## src/rtl/reduction_accumulator_if.sv

```systemverilog
// Handshake bundle between the adder-tree reduction stage, the accumulator
// and the result consumer.
interface reduction_accumulator_if #(
    parameter int WIDTH_IN  = 37,
    parameter int WIDTH_ACC = 48,
    parameter int WIDTH_CNT = 16
);
    logic                 I_Start;
    logic [WIDTH_CNT-1:0] I_Num;
    logic                 I_Valid;
    logic [WIDTH_IN-1:0]  I_Val;
    logic                 O_Ready;
    logic                 O_Valid;
    logic [WIDTH_ACC-1:0] O_Acc;
    logic                 I_Ready;
    logic                 O_Busy;
    logic                 O_Overflow;

    // Producer/consumer side (drives starts, beats and result acceptance)
    modport master (
        output I_Start, I_Num, I_Valid, I_Val, I_Ready,
        input  O_Ready, O_Valid, O_Acc, O_Busy, O_Overflow
    );

    // Accumulator side
    modport slave (
        input  I_Start, I_Num, I_Valid, I_Val, I_Ready,
        output O_Ready, O_Valid, O_Acc, O_Busy, O_Overflow
    );
endinterface

```

## src/rtl/reduction_accumulator.sv

```systemverilog
// Accumulates a programmed number of adder-tree sums into a wide register and
// hands the total to the consumer over a valid/ready handshake. Wraps modulo
// 2^WIDTH_ACC and reports any carry-out as a sticky per-reduction flag.
module reduction_accumulator #(
    parameter int WIDTH_IN  = 37,
    parameter int WIDTH_ACC = 48,
    parameter int WIDTH_CNT = 16
) (
    input  logic                   clock,
    input  logic                   reset,
    reduction_accumulator_if.slave bus
);

    localparam logic [1:0] IDLE  = 2'd0;
    localparam logic [1:0] ACCUM = 2'd1;
    localparam logic [1:0] DONE  = 2'd2;

    if (WIDTH_ACC < WIDTH_IN) begin : g_width_check
        $error("reduction_accumulator: WIDTH_ACC must be >= WIDTH_IN");
    end

    logic [1:0]           state;
    logic [WIDTH_ACC-1:0] acc;
    logic [WIDTH_CNT-1:0] remain;
    logic                 overflow;
    logic [WIDTH_ACC:0]   acc_sum;

    // Unsigned add of a zero-extended tree sum; the top bit is the carry out.
    function automatic logic [WIDTH_ACC:0] acc_add(
        input logic [WIDTH_ACC-1:0] a,
        input logic [WIDTH_IN-1:0]  b
    );
        logic [WIDTH_ACC:0] b_ext;
        b_ext = {{(WIDTH_ACC + 1 - WIDTH_IN){1'b0}}, b};
        return {1'b0, a} + b_ext;
    endfunction

    // Candidate next accumulator value for the beat currently offered.
    always_comb begin
        acc_sum = acc_add(acc, bus.I_Val);
    end

    assign bus.O_Ready    = (state == ACCUM);
    assign bus.O_Valid    = (state == DONE);
    assign bus.O_Busy     = (state != IDLE);
    assign bus.O_Acc      = acc;
    assign bus.O_Overflow = overflow;

    // Reduction control: load count on start, sum beats, hold result until taken.
    always_ff @(posedge clock or posedge reset) begin
        if (reset) begin
            state    <= IDLE;
            acc      <= '0;
            remain   <= '0;
            overflow <= 1'b0;
        end else begin
            case (state)
                IDLE: begin
                    if (bus.I_Start) begin
                        acc      <= '0;
                        overflow <= 1'b0;
                        remain   <= bus.I_Num;
                        state    <= (bus.I_Num != '0) ? ACCUM : DONE;
                    end
                end
                ACCUM: begin
                    if (bus.I_Valid) begin
                        acc    <= acc_sum[WIDTH_ACC-1:0];
                        remain <= remain - 1'b1;
                        if (acc_sum[WIDTH_ACC]) begin
                            overflow <= 1'b1;
                        end
                        // remain is nonzero here, so the last beat is remain==1
                        if (remain == {{(WIDTH_CNT-1){1'b0}}, 1'b1}) begin
                            state <= DONE;
                        end
                    end
                end
                DONE: begin
                    if (bus.I_Ready) begin
                        state <= IDLE;
                    end
                end
                default: begin
                    state <= IDLE;
                end
            endcase
        end
    end

endmodule
```

## src/flat_wrapper.sv

```systemverilog
// flat-port wrapper written by rule: the top's interface ports become plain ports
module reduction_accumulator_flat 
#(
    parameter int WIDTH_IN  = 37,
    parameter int WIDTH_ACC = 48,
    parameter int WIDTH_CNT = 16
)
  (clock, reset, bus_I_Start, bus_I_Num, bus_I_Valid, bus_I_Val, bus_I_Ready, bus_O_Ready, bus_O_Valid, bus_O_Acc, bus_O_Busy, bus_O_Overflow);
  reduction_accumulator_if #(.WIDTH_IN(WIDTH_IN), .WIDTH_ACC(WIDTH_ACC), .WIDTH_CNT(WIDTH_CNT)) bus_i ();
  input  logic clock;
  input  logic reset;
  input wire logic [$bits(bus_i.I_Start)-1:0] bus_I_Start;
  input wire logic [$bits(bus_i.I_Num)-1:0] bus_I_Num;
  input wire logic [$bits(bus_i.I_Valid)-1:0] bus_I_Valid;
  input wire logic [$bits(bus_i.I_Val)-1:0] bus_I_Val;
  input wire logic [$bits(bus_i.I_Ready)-1:0] bus_I_Ready;
  output wire logic [$bits(bus_i.O_Ready)-1:0] bus_O_Ready;
  output wire logic [$bits(bus_i.O_Valid)-1:0] bus_O_Valid;
  output wire logic [$bits(bus_i.O_Acc)-1:0] bus_O_Acc;
  output wire logic [$bits(bus_i.O_Busy)-1:0] bus_O_Busy;
  output wire logic [$bits(bus_i.O_Overflow)-1:0] bus_O_Overflow;
  assign bus_i.I_Start = bus_I_Start;
  assign bus_i.I_Num = bus_I_Num;
  assign bus_i.I_Valid = bus_I_Valid;
  assign bus_i.I_Val = bus_I_Val;
  assign bus_i.I_Ready = bus_I_Ready;
  assign bus_O_Ready = bus_i.O_Ready;
  assign bus_O_Valid = bus_i.O_Valid;
  assign bus_O_Acc = bus_i.O_Acc;
  assign bus_O_Busy = bus_i.O_Busy;
  assign bus_O_Overflow = bus_i.O_Overflow;
  reduction_accumulator #(.WIDTH_IN(WIDTH_IN), .WIDTH_ACC(WIDTH_ACC), .WIDTH_CNT(WIDTH_CNT)) u_core (.clock(clock), .reset(reset), .bus(bus_i));
endmodule
```

## config.mk

```make
export PLATFORM = ihp-sg13g2
export DESIGN_NAME = reduction_accumulator_flat
export DESIGN_NICKNAME = d
export VERILOG_FILES = /design/src/rtl/reduction_accumulator_if.sv /design/src/rtl/reduction_accumulator.sv /design/src/flat_wrapper.sv
export SDC_FILE = /design/constraint.sdc
export NUM_CORES = 1
export LEC_CHECK = 0
export BUFFER_PORTS_ARGS = -buffer_cell sg13g2_buf_4
export CORE_ASPECT_RATIO = 0.75
export CORE_UTILIZATION = 35
export DETAILED_ROUTE_END_ITERATION = 8
export GPL_TIMING_DRIVEN = 1
export PLACE_DENSITY_LB_ADDON = 0.1
export SYNTH_ARGS = -nofsm -noshare
export SYNTH_HDL_FRONTEND = slang
export SYNTH_SLANG_ARGS = --single-unit
export TNS_END_PERCENT = 1
```

## constraint.sdc

```tcl
create_clock -name clock -period 2.25 [get_ports clock]
set_input_delay 0.45 -clock clock [delete_from_list [all_inputs] [get_ports clock]]
set_output_delay 0.45 -clock clock [all_outputs]
set_load 0.005 [all_outputs]
```

==> results of run 1 <==
[cell families after synthesis]
group                  after synthesis  synth area share [%]
XOR/XNOR                            48                  6.71
flip-flops                          67                  31.6
AO/OA/AOI/OAI                      246                  23.8
AND/OR/NAND/NOR                    311                  26.4
multiplexers                         7                  1.26
buffers and inverters              122                  10.3
[per-stage QoR]
step	power (mW)	setup TNS (ns)
after floorplan	4.05	-0.0325
after global placement	5.00	-2.53
after detailed placement	5.05	-3.69
after CTS	6.65	0
after global routing	7.12	-0.417
final	6.67	0
[path summary, 6_finish.rpt]
| check | cells past startpoint | from | end |
|---|---|---|---|
| max | 15 | bus_I_Val[2] | u_core.bus.O_Acc[34] |
| min | 1 | u_core.bus.O_Acc[1] | u_core.bus.O_Acc[1] |
| max reg2reg | 14 | u_core.bus.O_Acc[1] | u_core.bus.O_Acc[34] |
| min reg2reg | 1 | u_core.bus.O_Acc[1] | u_core.bus.O_Acc[1] |
| max in group asynchronous | 4 | reset | u_core.bus.O_Acc[15] |
| min in group asynchronous | 2 | reset | u_core.remain[11] |
[where the power goes]
part	switching, mW	internal (mW)	total (mW)
clock network	0.472	1.08	1.55
logic	1.29	1.34	2.62
registers	0.319	2.17	2.49
[timing repair]
item,in CTS,in global routing
setup buffers,3,8
gates cloned,0,0
endpoints found under the setup margin,2,16
gates resized for setup,2,17
hold buffers,0,0
pin swaps,8,23
[placed cells by master, fill, tap and decap left out, drive strengths merged, types with 21 or more instances in the layout]
master  count
buf       320
o21ai     112
nand2      91
inv        69
dfrbpq     67
a21oi      65
nor2       56
a21o       34
nor3       31
xnor2      27
nand3      26
a22oi      22
xor2       21
[worst max-delay path: cells and delay by family]
kind	cells	cell delay (ns)
compound gates	6	0.75
xor+xnor	1	0.16
mux	1	0.18
simple gates	4	0.60
buf+inv	3	0.26
[registers in the layout, indices dropped and copies added, names as in the netlist]
signal	flops
u_core.state	2
u_core.bus.O_Acc	48
u_core.bus.O_Overflow	1
u_core.remain	16
[layout make-up]
| type | count | area, µm² | area share [%] |
|---|---|---|---|
| Multi-Input combinational cell | 612 | 6090 | 44.9 |
| Clock buffer | 17 | 749 | 5.53 |
| Inverter | 56 | 316 | 2.33 |
| Sequential cell | 67 | 3300 | 24.3 |
| Clock inverter | 13 | 70.8 | 0.522 |
| Timing Repair Buffer | 303 | 3040 | 22.4 |
[per-layer routing]
layer   vias to the layer above  part of all wire, %  routed length, µm  GRT usage, %
Metal5                        -                    0                  0             0
Metal4                        0                  2.3                593             0
Metal3                      124                   49              12900          14.4
Metal2                     2883                   49              12800          18.6
Metal1                     3347                    -                  -             -
==> results.yml, run 1 <==
timing:
  worst_slack_setup_final_ns: 0.0280
  slew_headroom_pct: 86.9
  final-hold-violation-count: 0
  worst_tran_pin_value_ns: 0.330
  timing.final.crit_share_pct: 98.8
  timing.fmax_mhz: 450
  period_minus_slack_ns: 2.22
  total_of_endpoints_with_negative_setup_slack_in_the_final_report: 0
  clock-skew-final_ns: 0.00899
  fanout_violations: 1
  worst_hold_slack_across_all_endpoints_ns: 0.301
  max_slew_violation_count: 0
  rsz0062_at_grt: "yes"
grt:
  largest_net_degree_at_the_start_of_global_routing: 17
  gr-usage-all-layers_pct: 8.16
  grt_pass1_vias: 6472
  number_of_antenna_violations_at_the_first_check_in_global_routing: 0
  wire_length_of_the_first_global_routing_pass_mm: 41.5
  grt-ovfl-total: 0
route:
  drc: 0
  drt-pass1-iter-count: 4
  totalWireLength_mm: 26.3
  via_count: 6354
  detail_route.vias_per_cell: 5.95
  antenna_violating_nets_post_route: 0
  route.detailed.wl_per_inst_um: 24.6
  detail_route.iter0.violations: 348
setup_path:
  timing.setup.critical_path_class: "input pin to register"
  critical_path_arrival_ns: 2.40
  required_ns: 2.43
  timing.critical_path.mode_cell: "a221oi_1"
  crit_path_cell_trace: "buf_4 > a22oi_1 > o21ai_1 > a221oi_1 > or3_2 > nand4_1 > buf_2 > nand3_1 > buf_4 > a221oi_1 > or4_2 > a221oi_1 > xor2_1 > mux2_1 > a21o_1"
  critical_path.max_fanout: 3
  cpMaxStageDelayCell: "or4_2"
  cp-end-kind: "register"
  reg2reg_slack_ns: 0.04
  slowest_delay_ns: 0.28
  setup_crit_start_kind: "input pin"
outcome:
  outcome: "finished, violations left"
  violations_in_the_final_reports: "fanout limit"
clock_network:
  insertion_delay_ns: 0.30
  htree_levels: 4
  clk_transition_reported_paths_ns: 0.03
  clk_path_buf_depth: 2
  cts_inserted_buffers: 17
  clk_root_buffer_cell: "buf_8"
  tritoncts_clock_tree: "built"
  cts.sink_count: 67
synthesis:
  synthesis.nets: 859
  netlist.top_cell.by_area: "dfrbpq_1"
  yosysSeqAreaShare_pct: 31.6
  syn_avg_cell_area_um2: 13.0
  synthFlopType: "dfrbpq_1"
  yosysMostFrequentCell: "o21ai_1"
  netlist_area_um2: 10400
  netlist_instances: 801
  synth.yosys.warnings: 1
  synth.lib_cells_used.distinct: 39
  synth.ff_latch_count: 67
  synth_commonest_cells: "o21ai_1, nand2_1, dfrbpq_1"
  synth.top_cell.area_share_pct: 31.6
  synth.area.top_cells: "dfrbpq_1, o21ai_1, nand2_1"
cells_and_area:
  n_antenna_cell: 0
  layout-drive-gt1-share_pct: 16.8
  fillerInstances: 1822
  final_cell_count_no_fill: 1068
  final_nets: 1115
  finalCoreUtilization_pct: 46.4
  layout.cell_area.non_filler_um2: 13600
  areaGrowthSynthToFinish_pct: 30.5
floorplan:
  total_core_area_um2: 29200
  design.portCount: 110
  placement_rows: 39
  die_x_um: 234
  start_util_pct: 35.6
  tap-cell-count: 0
  design.die.area_um2: 43100
  die-height_um: 184
placed_design:
  io_buffers: 109
  gp_congestion: 0.487
  post_dp_cell_area_um2: 12600
  dpl_worst_slack_ns: -0.360
  place.detailed.hpwl_mm: 21.4
  placedCellCount: 1027
power_and_ir_drop:
  pwr_density_cell_nw_per_um2: 492
  ir_drop_uv: 5850
  reported_leakage_power_nw: 1060
min_path:
  min_delay_path_class: "register to register"
run:
  drv.max_cap_violation_count: 0
Note: power is estimated with default switching activity, not from simulation.
==> inputs of run 2 (changes only) <==
--- a/config.mk
+++ b/config.mk
@@ -5,12 +5,14 @@
 export SDC_FILE = /design/constraint.sdc
 export NUM_CORES = 1
 export LEC_CHECK = 0
-export BUFFER_PORTS_ARGS = -buffer_cell sg13g2_buf_4
+export BUFFER_PORTS_ARGS = -buffer_cell sg13g2_buf_2
+export CAP_MARGIN = 20
 export CORE_ASPECT_RATIO = 0.75
 export CORE_UTILIZATION = 35
 export DETAILED_ROUTE_END_ITERATION = 8
 export GPL_TIMING_DRIVEN = 1
 export PLACE_DENSITY_LB_ADDON = 0.1
+export SETUP_SLACK_MARGIN = 0.05
 export SYNTH_ARGS = -nofsm -noshare
 export SYNTH_HDL_FRONTEND = slang
 export SYNTH_SLANG_ARGS = --single-unit
==> run 2 against run 1 <==
Against the previous run: the run still ends with fanout limit unresolved; largest power group is now sequential cells; clock power about the same; setup slack worse by 0.0015 ns; power decreased by 3.0%; worst hold slack gained 0.0023 ns; count of clock-buffer cells in the layout stayed put; die area unchanged; register-to-register slack hardly changed; cell count fell by 0.56%; sequential cell count unchanged; critical endpoint unchanged.
==> results.yml, run 2 (same netlist as run 1, synthesis figures left out) <==
outcome:
  outcome: "finished, violations left"
  violations_in_the_final_reports: "fanout limit"
grt:
  wire_length_of_the_first_global_routing_pass_mm: 41.3
  gr-usage-all-layers_pct: 8.18
  number_of_antenna_violations_at_the_first_check_in_global_routing: 0
  grt_pass1_vias: 6483
  grt-ovfl-total: 0
  largest_net_degree_at_the_start_of_global_routing: 17
floorplan:
  total_core_area_um2: 29200
  die-height_um: 184
  design.portCount: 110
  start_util_pct: 35.6
  tap-cell-count: 0
  design.die.area_um2: 43100
  die_x_um: 234
  placement_rows: 39
timing:
  final-hold-violation-count: 0
  timing.setup.tns_ns: 0
  clock-skew-final_ns: 0.0166
  period_minus_slack_ns: 2.22
  total_of_endpoints_with_negative_setup_slack_in_the_final_report: 0
  worst_tran_pin_value_ns: 0.377
  worst_slack_setup_final_ns: 0.0266
  max_slew_violation_count: 0
  timing.final.crit_share_pct: 98.8
  timing.fmax_mhz: 450
  slew_headroom_pct: 85.0
  rsz0062_at_grt: "yes"
  fanout_violations: 1
route:
  route.top_layer_used: "Metal4"
  detail_route.iter0.violations: 327
  antenna_violating_nets_post_route: 0
  route.detailed.wl_per_inst_um: 24.8
  detailroute.wirelength.metal4_um: 439
  drc: 0
  via_count: 6329
  detail_route.vias_per_cell: 5.96
  totalWireLength_mm: 26.3
  metal3_length_mm: 13.1
  drt-pass1-iter-count: 4
  drt-metal2-wl_mm: 12.8
setup_path:
  critical_path.max_fanout: 3
  critical_path_arrival_ns: 2.40
  cp-end-kind: "register"
  timing.setup.critical_path_class: "input pin to register"
  required_ns: 2.43
  setup_crit_start_kind: "input pin"
cells_and_area:
  layout.cells.most_common_list: "buf_1, buf_2, o21ai_1, nand2_1, inv_1"
  most_common_cell_after_layout_fill_and_taps_aside: "buf_1"
  fillerInstances: 1871
  final_nets: 1109
  layout-drive-gt1-share_pct: 15.5
  areaGrowthSynthToFinish_pct: 24.0
  finalCoreUtilization_pct: 44.1
  n_antenna_cell: 0
  largest_register_ff_count: 48
clock_network:
  tritoncts_clock_tree: "built"
  clk_transition_reported_paths_ns: 0.03
  cts.sink_count: 67
  cts_inserted_buffers: 17
  insertion_delay_ns: 0.31
  htree_levels: 4
  clk_root_buffer_cell: "buf_8"
  clk_path_buf_depth: 2
placed_design:
  io_buffers: 109
  dpl_worst_slack_ns: -0.301
  gp_congestion: 0.491
  place.detailed.hpwl_mm: 21.7
power_and_ir_drop:
  pwr_density_cell_nw_per_um2: 502
  overall_power_of_the_completed_layout_mw: 6.46
  power_frac_clock_pct: 24.0
  power_frac_seq_pct: 38.4
  comb_power_share_pct: 37.6
  p_int_mw: 4.40
  total_switching_power_mw: 2.07
  ir_drop_uv: 13800
  power.share.switching_pct: 32.0
  reported_leakage_power_nw: 1080
run:
  drv.max_cap_violation_count: 0
min_path:
  min_delay_path_class: "register to register"
run 2: stage by stage:
step           instances  hold slack (ns)  instance area, µm²
2_1_floorplan        801            0.270               10400
3_3_place_gp        1024            0.288               12000
3_5_place_dp        1024            0.295               12000
4_1_cts             1059            0.305               12800
5_1_grt             1062            0.316               12900
6_report            1062            0.304               12900
run 2: critical path: stages:
cell and delay [ns]:
buf_2 0.07, inv_4 0.03, a221oi_1 0.21, a221oi_1 0.17, or3_2 0.23, a221oi_1 0.21, nand3_1 0.13, buf_4 0.10
a221oi_1 0.18, or3_2 0.16, a221oi_1 0.08, xor2_1 0.10, mux2_1 0.17, a21o_1 0.10
run 2: final cells by class:
cell class                      count  area [µm²]  share of cell area (%)
Sequential cell                    67        3290                    25.5
Multi-Input combinational cell    612        6070                    47.1
Inverter                           56         316                    2.45
Clock buffer                       17         749                    5.81
Timing Repair Buffer              297        2390                    18.6
Clock inverter                     13        70.8                   0.549
run 2: power groups by stage:
stage | Sequential [mW] | Clock, mW | Combinational, mW
global route | 2.53 | 1.64 | 2.74
detailed placement | 2.49 | 0 | 2.39
global placement | 2.48 | 0 | 2.35
finish | 2.48 | 1.55 | 2.43
floorplan | 2.36 | 0 | 1.69
CTS | 2.48 | 1.58 | 2.42
run 2: worst paths after layout:
check	from	slack (ns)	cells after the start	endpoint
worst max-delay path	bus_I_Val[3]	0.03	14	u_core.bus.O_Acc[34]
worst min-delay path	u_core.remain[5]	0.30	2	u_core.remain[5]
worst max register to register	u_core.bus.O_Acc[2]	0.03	13	u_core.bus.O_Acc[34]
worst min register to register	u_core.remain[5]	0.30	2	u_core.remain[5]
max in group asynchronous	reset	1.16	4	u_core.bus.O_Acc[24]
min in group asynchronous	reset	0.47	2	u_core.remain[14]
run 2: repair_timing:
item,4_1_cts,5_1_grt
setup buffers,5,3
hold buffers,0,0
pin swaps,9,28
cloned,0,0
endpoints found under the setup margin,4,22
resized for setup,4,10
run 2: metal layers:
metal | vias up | GRT usage (%)
Metal1 | 3336 | -
Metal2 | 2888 | 18.5
Metal3 | 105 | 14.6
Metal4 | 0 | 0
Metal5 | - | 0
==> inputs of run 3 (changes only) <==
==> constraint.sdc (replaced) <==
create_clock -name clock -period 2.1 [get_ports clock]
set_input_delay 0.42 -clock clock [delete_from_list [all_inputs] [get_ports clock]]
set_output_delay 0.42 -clock clock [all_outputs]
set_load 0.005 [all_outputs]
==> run 3 against run 2 <==
Against the previous run: the flow finishes with violations (fanout limit, setup timing); non-clock buffer count rose by 66; global-route usage rose by 0.26 points; setup slack got worse by 0.21 ns; via count rose by 5.2%; critical endpoint unchanged; critical path type unchanged; core utilization rose by 1.7 points; largest power group is now combinational cells; power rose by 10%; combinational power rose by 16%; clock skew fell by 0.0058 ns; wire length rose by 3.4%; cell area rose by 3.8%; die area did not move.
==> results.yml, run 3 (same netlist as run 1, synthesis figures left out) <==
outcome:
  outcome: "finished, violations left"
  violations_in_the_final_reports: "fanout limit, setup timing"
setup_path:
  setup_crit_start_kind: "input pin"
  cp-end-kind: "register"
  reg2reg_slack_ns: -0.17
  timing.setup.critical_path_class: "input pin to register"
  required_ns: 2.28
  critical_path_arrival_ns: 2.46
  critical_path.max_fanout: 4
timing:
  fanout_violations: 1
  max_slew_violation_count: 0
  final-hold-violation-count: 0
  worst_slack_setup_final_ns: -0.181
  timing.fmax_mhz: 438
  period_minus_slack_ns: 2.28
  worst_hold_slack_across_all_endpoints_ns: 0.307
  clock-skew-final_ns: 0.0108
  worst_tran_pin_value_ns: 0.510
  rsz0062_at_grt: "yes"
  timing.final.crit_share_pct: 109
  slew_headroom_pct: 79.6
  total_of_endpoints_with_negative_setup_slack_in_the_final_report: 5
floorplan:
  placement_rows: 39
  tap-cell-count: 0
  start_util_pct: 35.6
  die_x_um: 234
  die-height_um: 184
  design.portCount: 110
  total_core_area_um2: 29200
  design.die.area_um2: 43100
cells_and_area:
  multiInputGateArea_um2: 6070
  layout.cell_area.non_filler_um2: 13400
  final_nets: 1175
  fillerInstances: 1836
  areaGrowthSynthToFinish_pct: 28.7
  register_area_um2: 3290
  n_antenna_cell: 0
  most_common_cell_after_layout_fill_and_taps_aside: "buf_1"
  finalCoreUtilization_pct: 45.8
  largest_register_ff_count: 48
  layout-drive-gt1-share_pct: 15.4
  layout.cells.most_common_list: "buf_1, buf_2, o21ai_1, nand2_1, inv_1"
grt:
  number_of_antenna_violations_at_the_first_check_in_global_routing: 0
  largest_net_degree_at_the_start_of_global_routing: 17
  gr-usage-all-layers_pct: 8.45
  grt-ovfl-total: 0
  grt_pass1_vias: 6746
  wire_length_of_the_first_global_routing_pass_mm: 42.8
placed_design:
  post_dp_cell_area_um2: 12300
  io_buffers: 109
  dpl_worst_slack_ns: -0.488
  gp_congestion: 0.491
  place.detailed.hpwl_mm: 21.8
route:
  drc: 0
  drt-metal2-wl_mm: 13.4
  route.detailed.wl_per_inst_um: 24.2
  detail_route.iter0.violations: 332
  detailroute.wirelength.metal4_um: 669
  totalWireLength_mm: 27.2
  antenna_violating_nets_post_route: 0
  drt-pass1-iter-count: 4
  via_count: 6659
  detail_route.vias_per_cell: 5.90
  metal3_length_mm: 13.2
power_and_ir_drop:
  ir_drop_uv: 8850
  overall_power_of_the_completed_layout_mw: 7.12
  pwr_density_cell_nw_per_um2: 532
  reported_leakage_power_nw: 1060
clock_network:
  cts_inserted_buffers: 17
  tritoncts_clock_tree: "built"
  insertion_delay_ns: 0.30
  htree_levels: 4
  cts.sink_count: 67
  clk_path_buf_depth: 2
  clk_transition_reported_paths_ns: 0.03
  clk_root_buffer_cell: "buf_8"
min_path:
  min_delay_path_class: "register to register"
run:
  drv.max_cap_violation_count: 0
==> run 3: changes by cell type in the layout (fill, tap and decap cells not counted), sizes merged <==
cell | before | now
buf | 314 | 380
==> run 3: timing repair <==
| action | 4_1_cts | 5_1_grt |
|---|---|---|
| setup buffers | 26 | 6 |
| endpoints found under the setup margin | 14 | 33 |
| cloned | 0 | 0 |
| hold buffers | 0 | 0 |
| resized for setup | 7 | 7 |
| pin swaps | 35 | 16 |
==> run 3: critical path, stage by stage <==
cell      delay, ns
buf_2          0.08
a22oi_1        0.09
o21ai_1        0.08
buf_1          0.09
a221oi_1       0.23
or3_2          0.18
nand4_1        0.12
buf_2          0.12
nand3_1        0.07
a221oi_1       0.11
or4_2          0.26
a221oi_1       0.19
xor2_1         0.16
mux2_1         0.17
a21o_1         0.10
==> run 3: final cells by class <==
cell class | instances | area share [%]
multi-input cells | 612 | 45.4
flip-flops and latches | 67 | 24.6
repair buffers | 363 | 21.5
clock buffers | 17 | 5.60
inverters | 56 | 2.39
clock inverters | 13 | 0.529
==> run 3: stage by stage <==
stage	cells	setup TNS, ns
after detailed placement	1069	-6.90
final	1128	-0.602
after CTS	1123	-0.378
after floorplan	801	-0.281
after global placement	1069	-5.09
after global routing	1128	-4.56
==> run 3: final timing paths <==
check	start	to	cells past startpoint
max	bus_I_Val[1]	u_core.bus.O_Acc[34]	15
min reg2reg	u_core.remain[15]	u_core.remain[15]	2
min in group asynchronous	reset	u_core.bus.O_Acc[1]	2
max reg2reg	u_core.bus.O_Acc[2]	u_core.bus.O_Acc[34]	14
max in group asynchronous	reset	u_core.bus.O_Acc[24]	4
min	u_core.remain[15]	u_core.remain[15]	2
==> run 3: report_power, final <==
group | switching [mW] | internal (mW)
Sequential | 0.309 | 2.32
Clock | 0.511 | 1.16
Combinational | 1.46 | 1.36
Total | 2.28 | 4.83
==> run 3: per-layer routing <==
metal   global-route usage, %  part of all wire [%]  up-vias
Metal1                      -                     -     3466
Metal2                   19.4                    49     3053
Metal3                   14.8                    48      140
Metal4                 0.0615                   2.5        0
Metal5                      0                     0        -
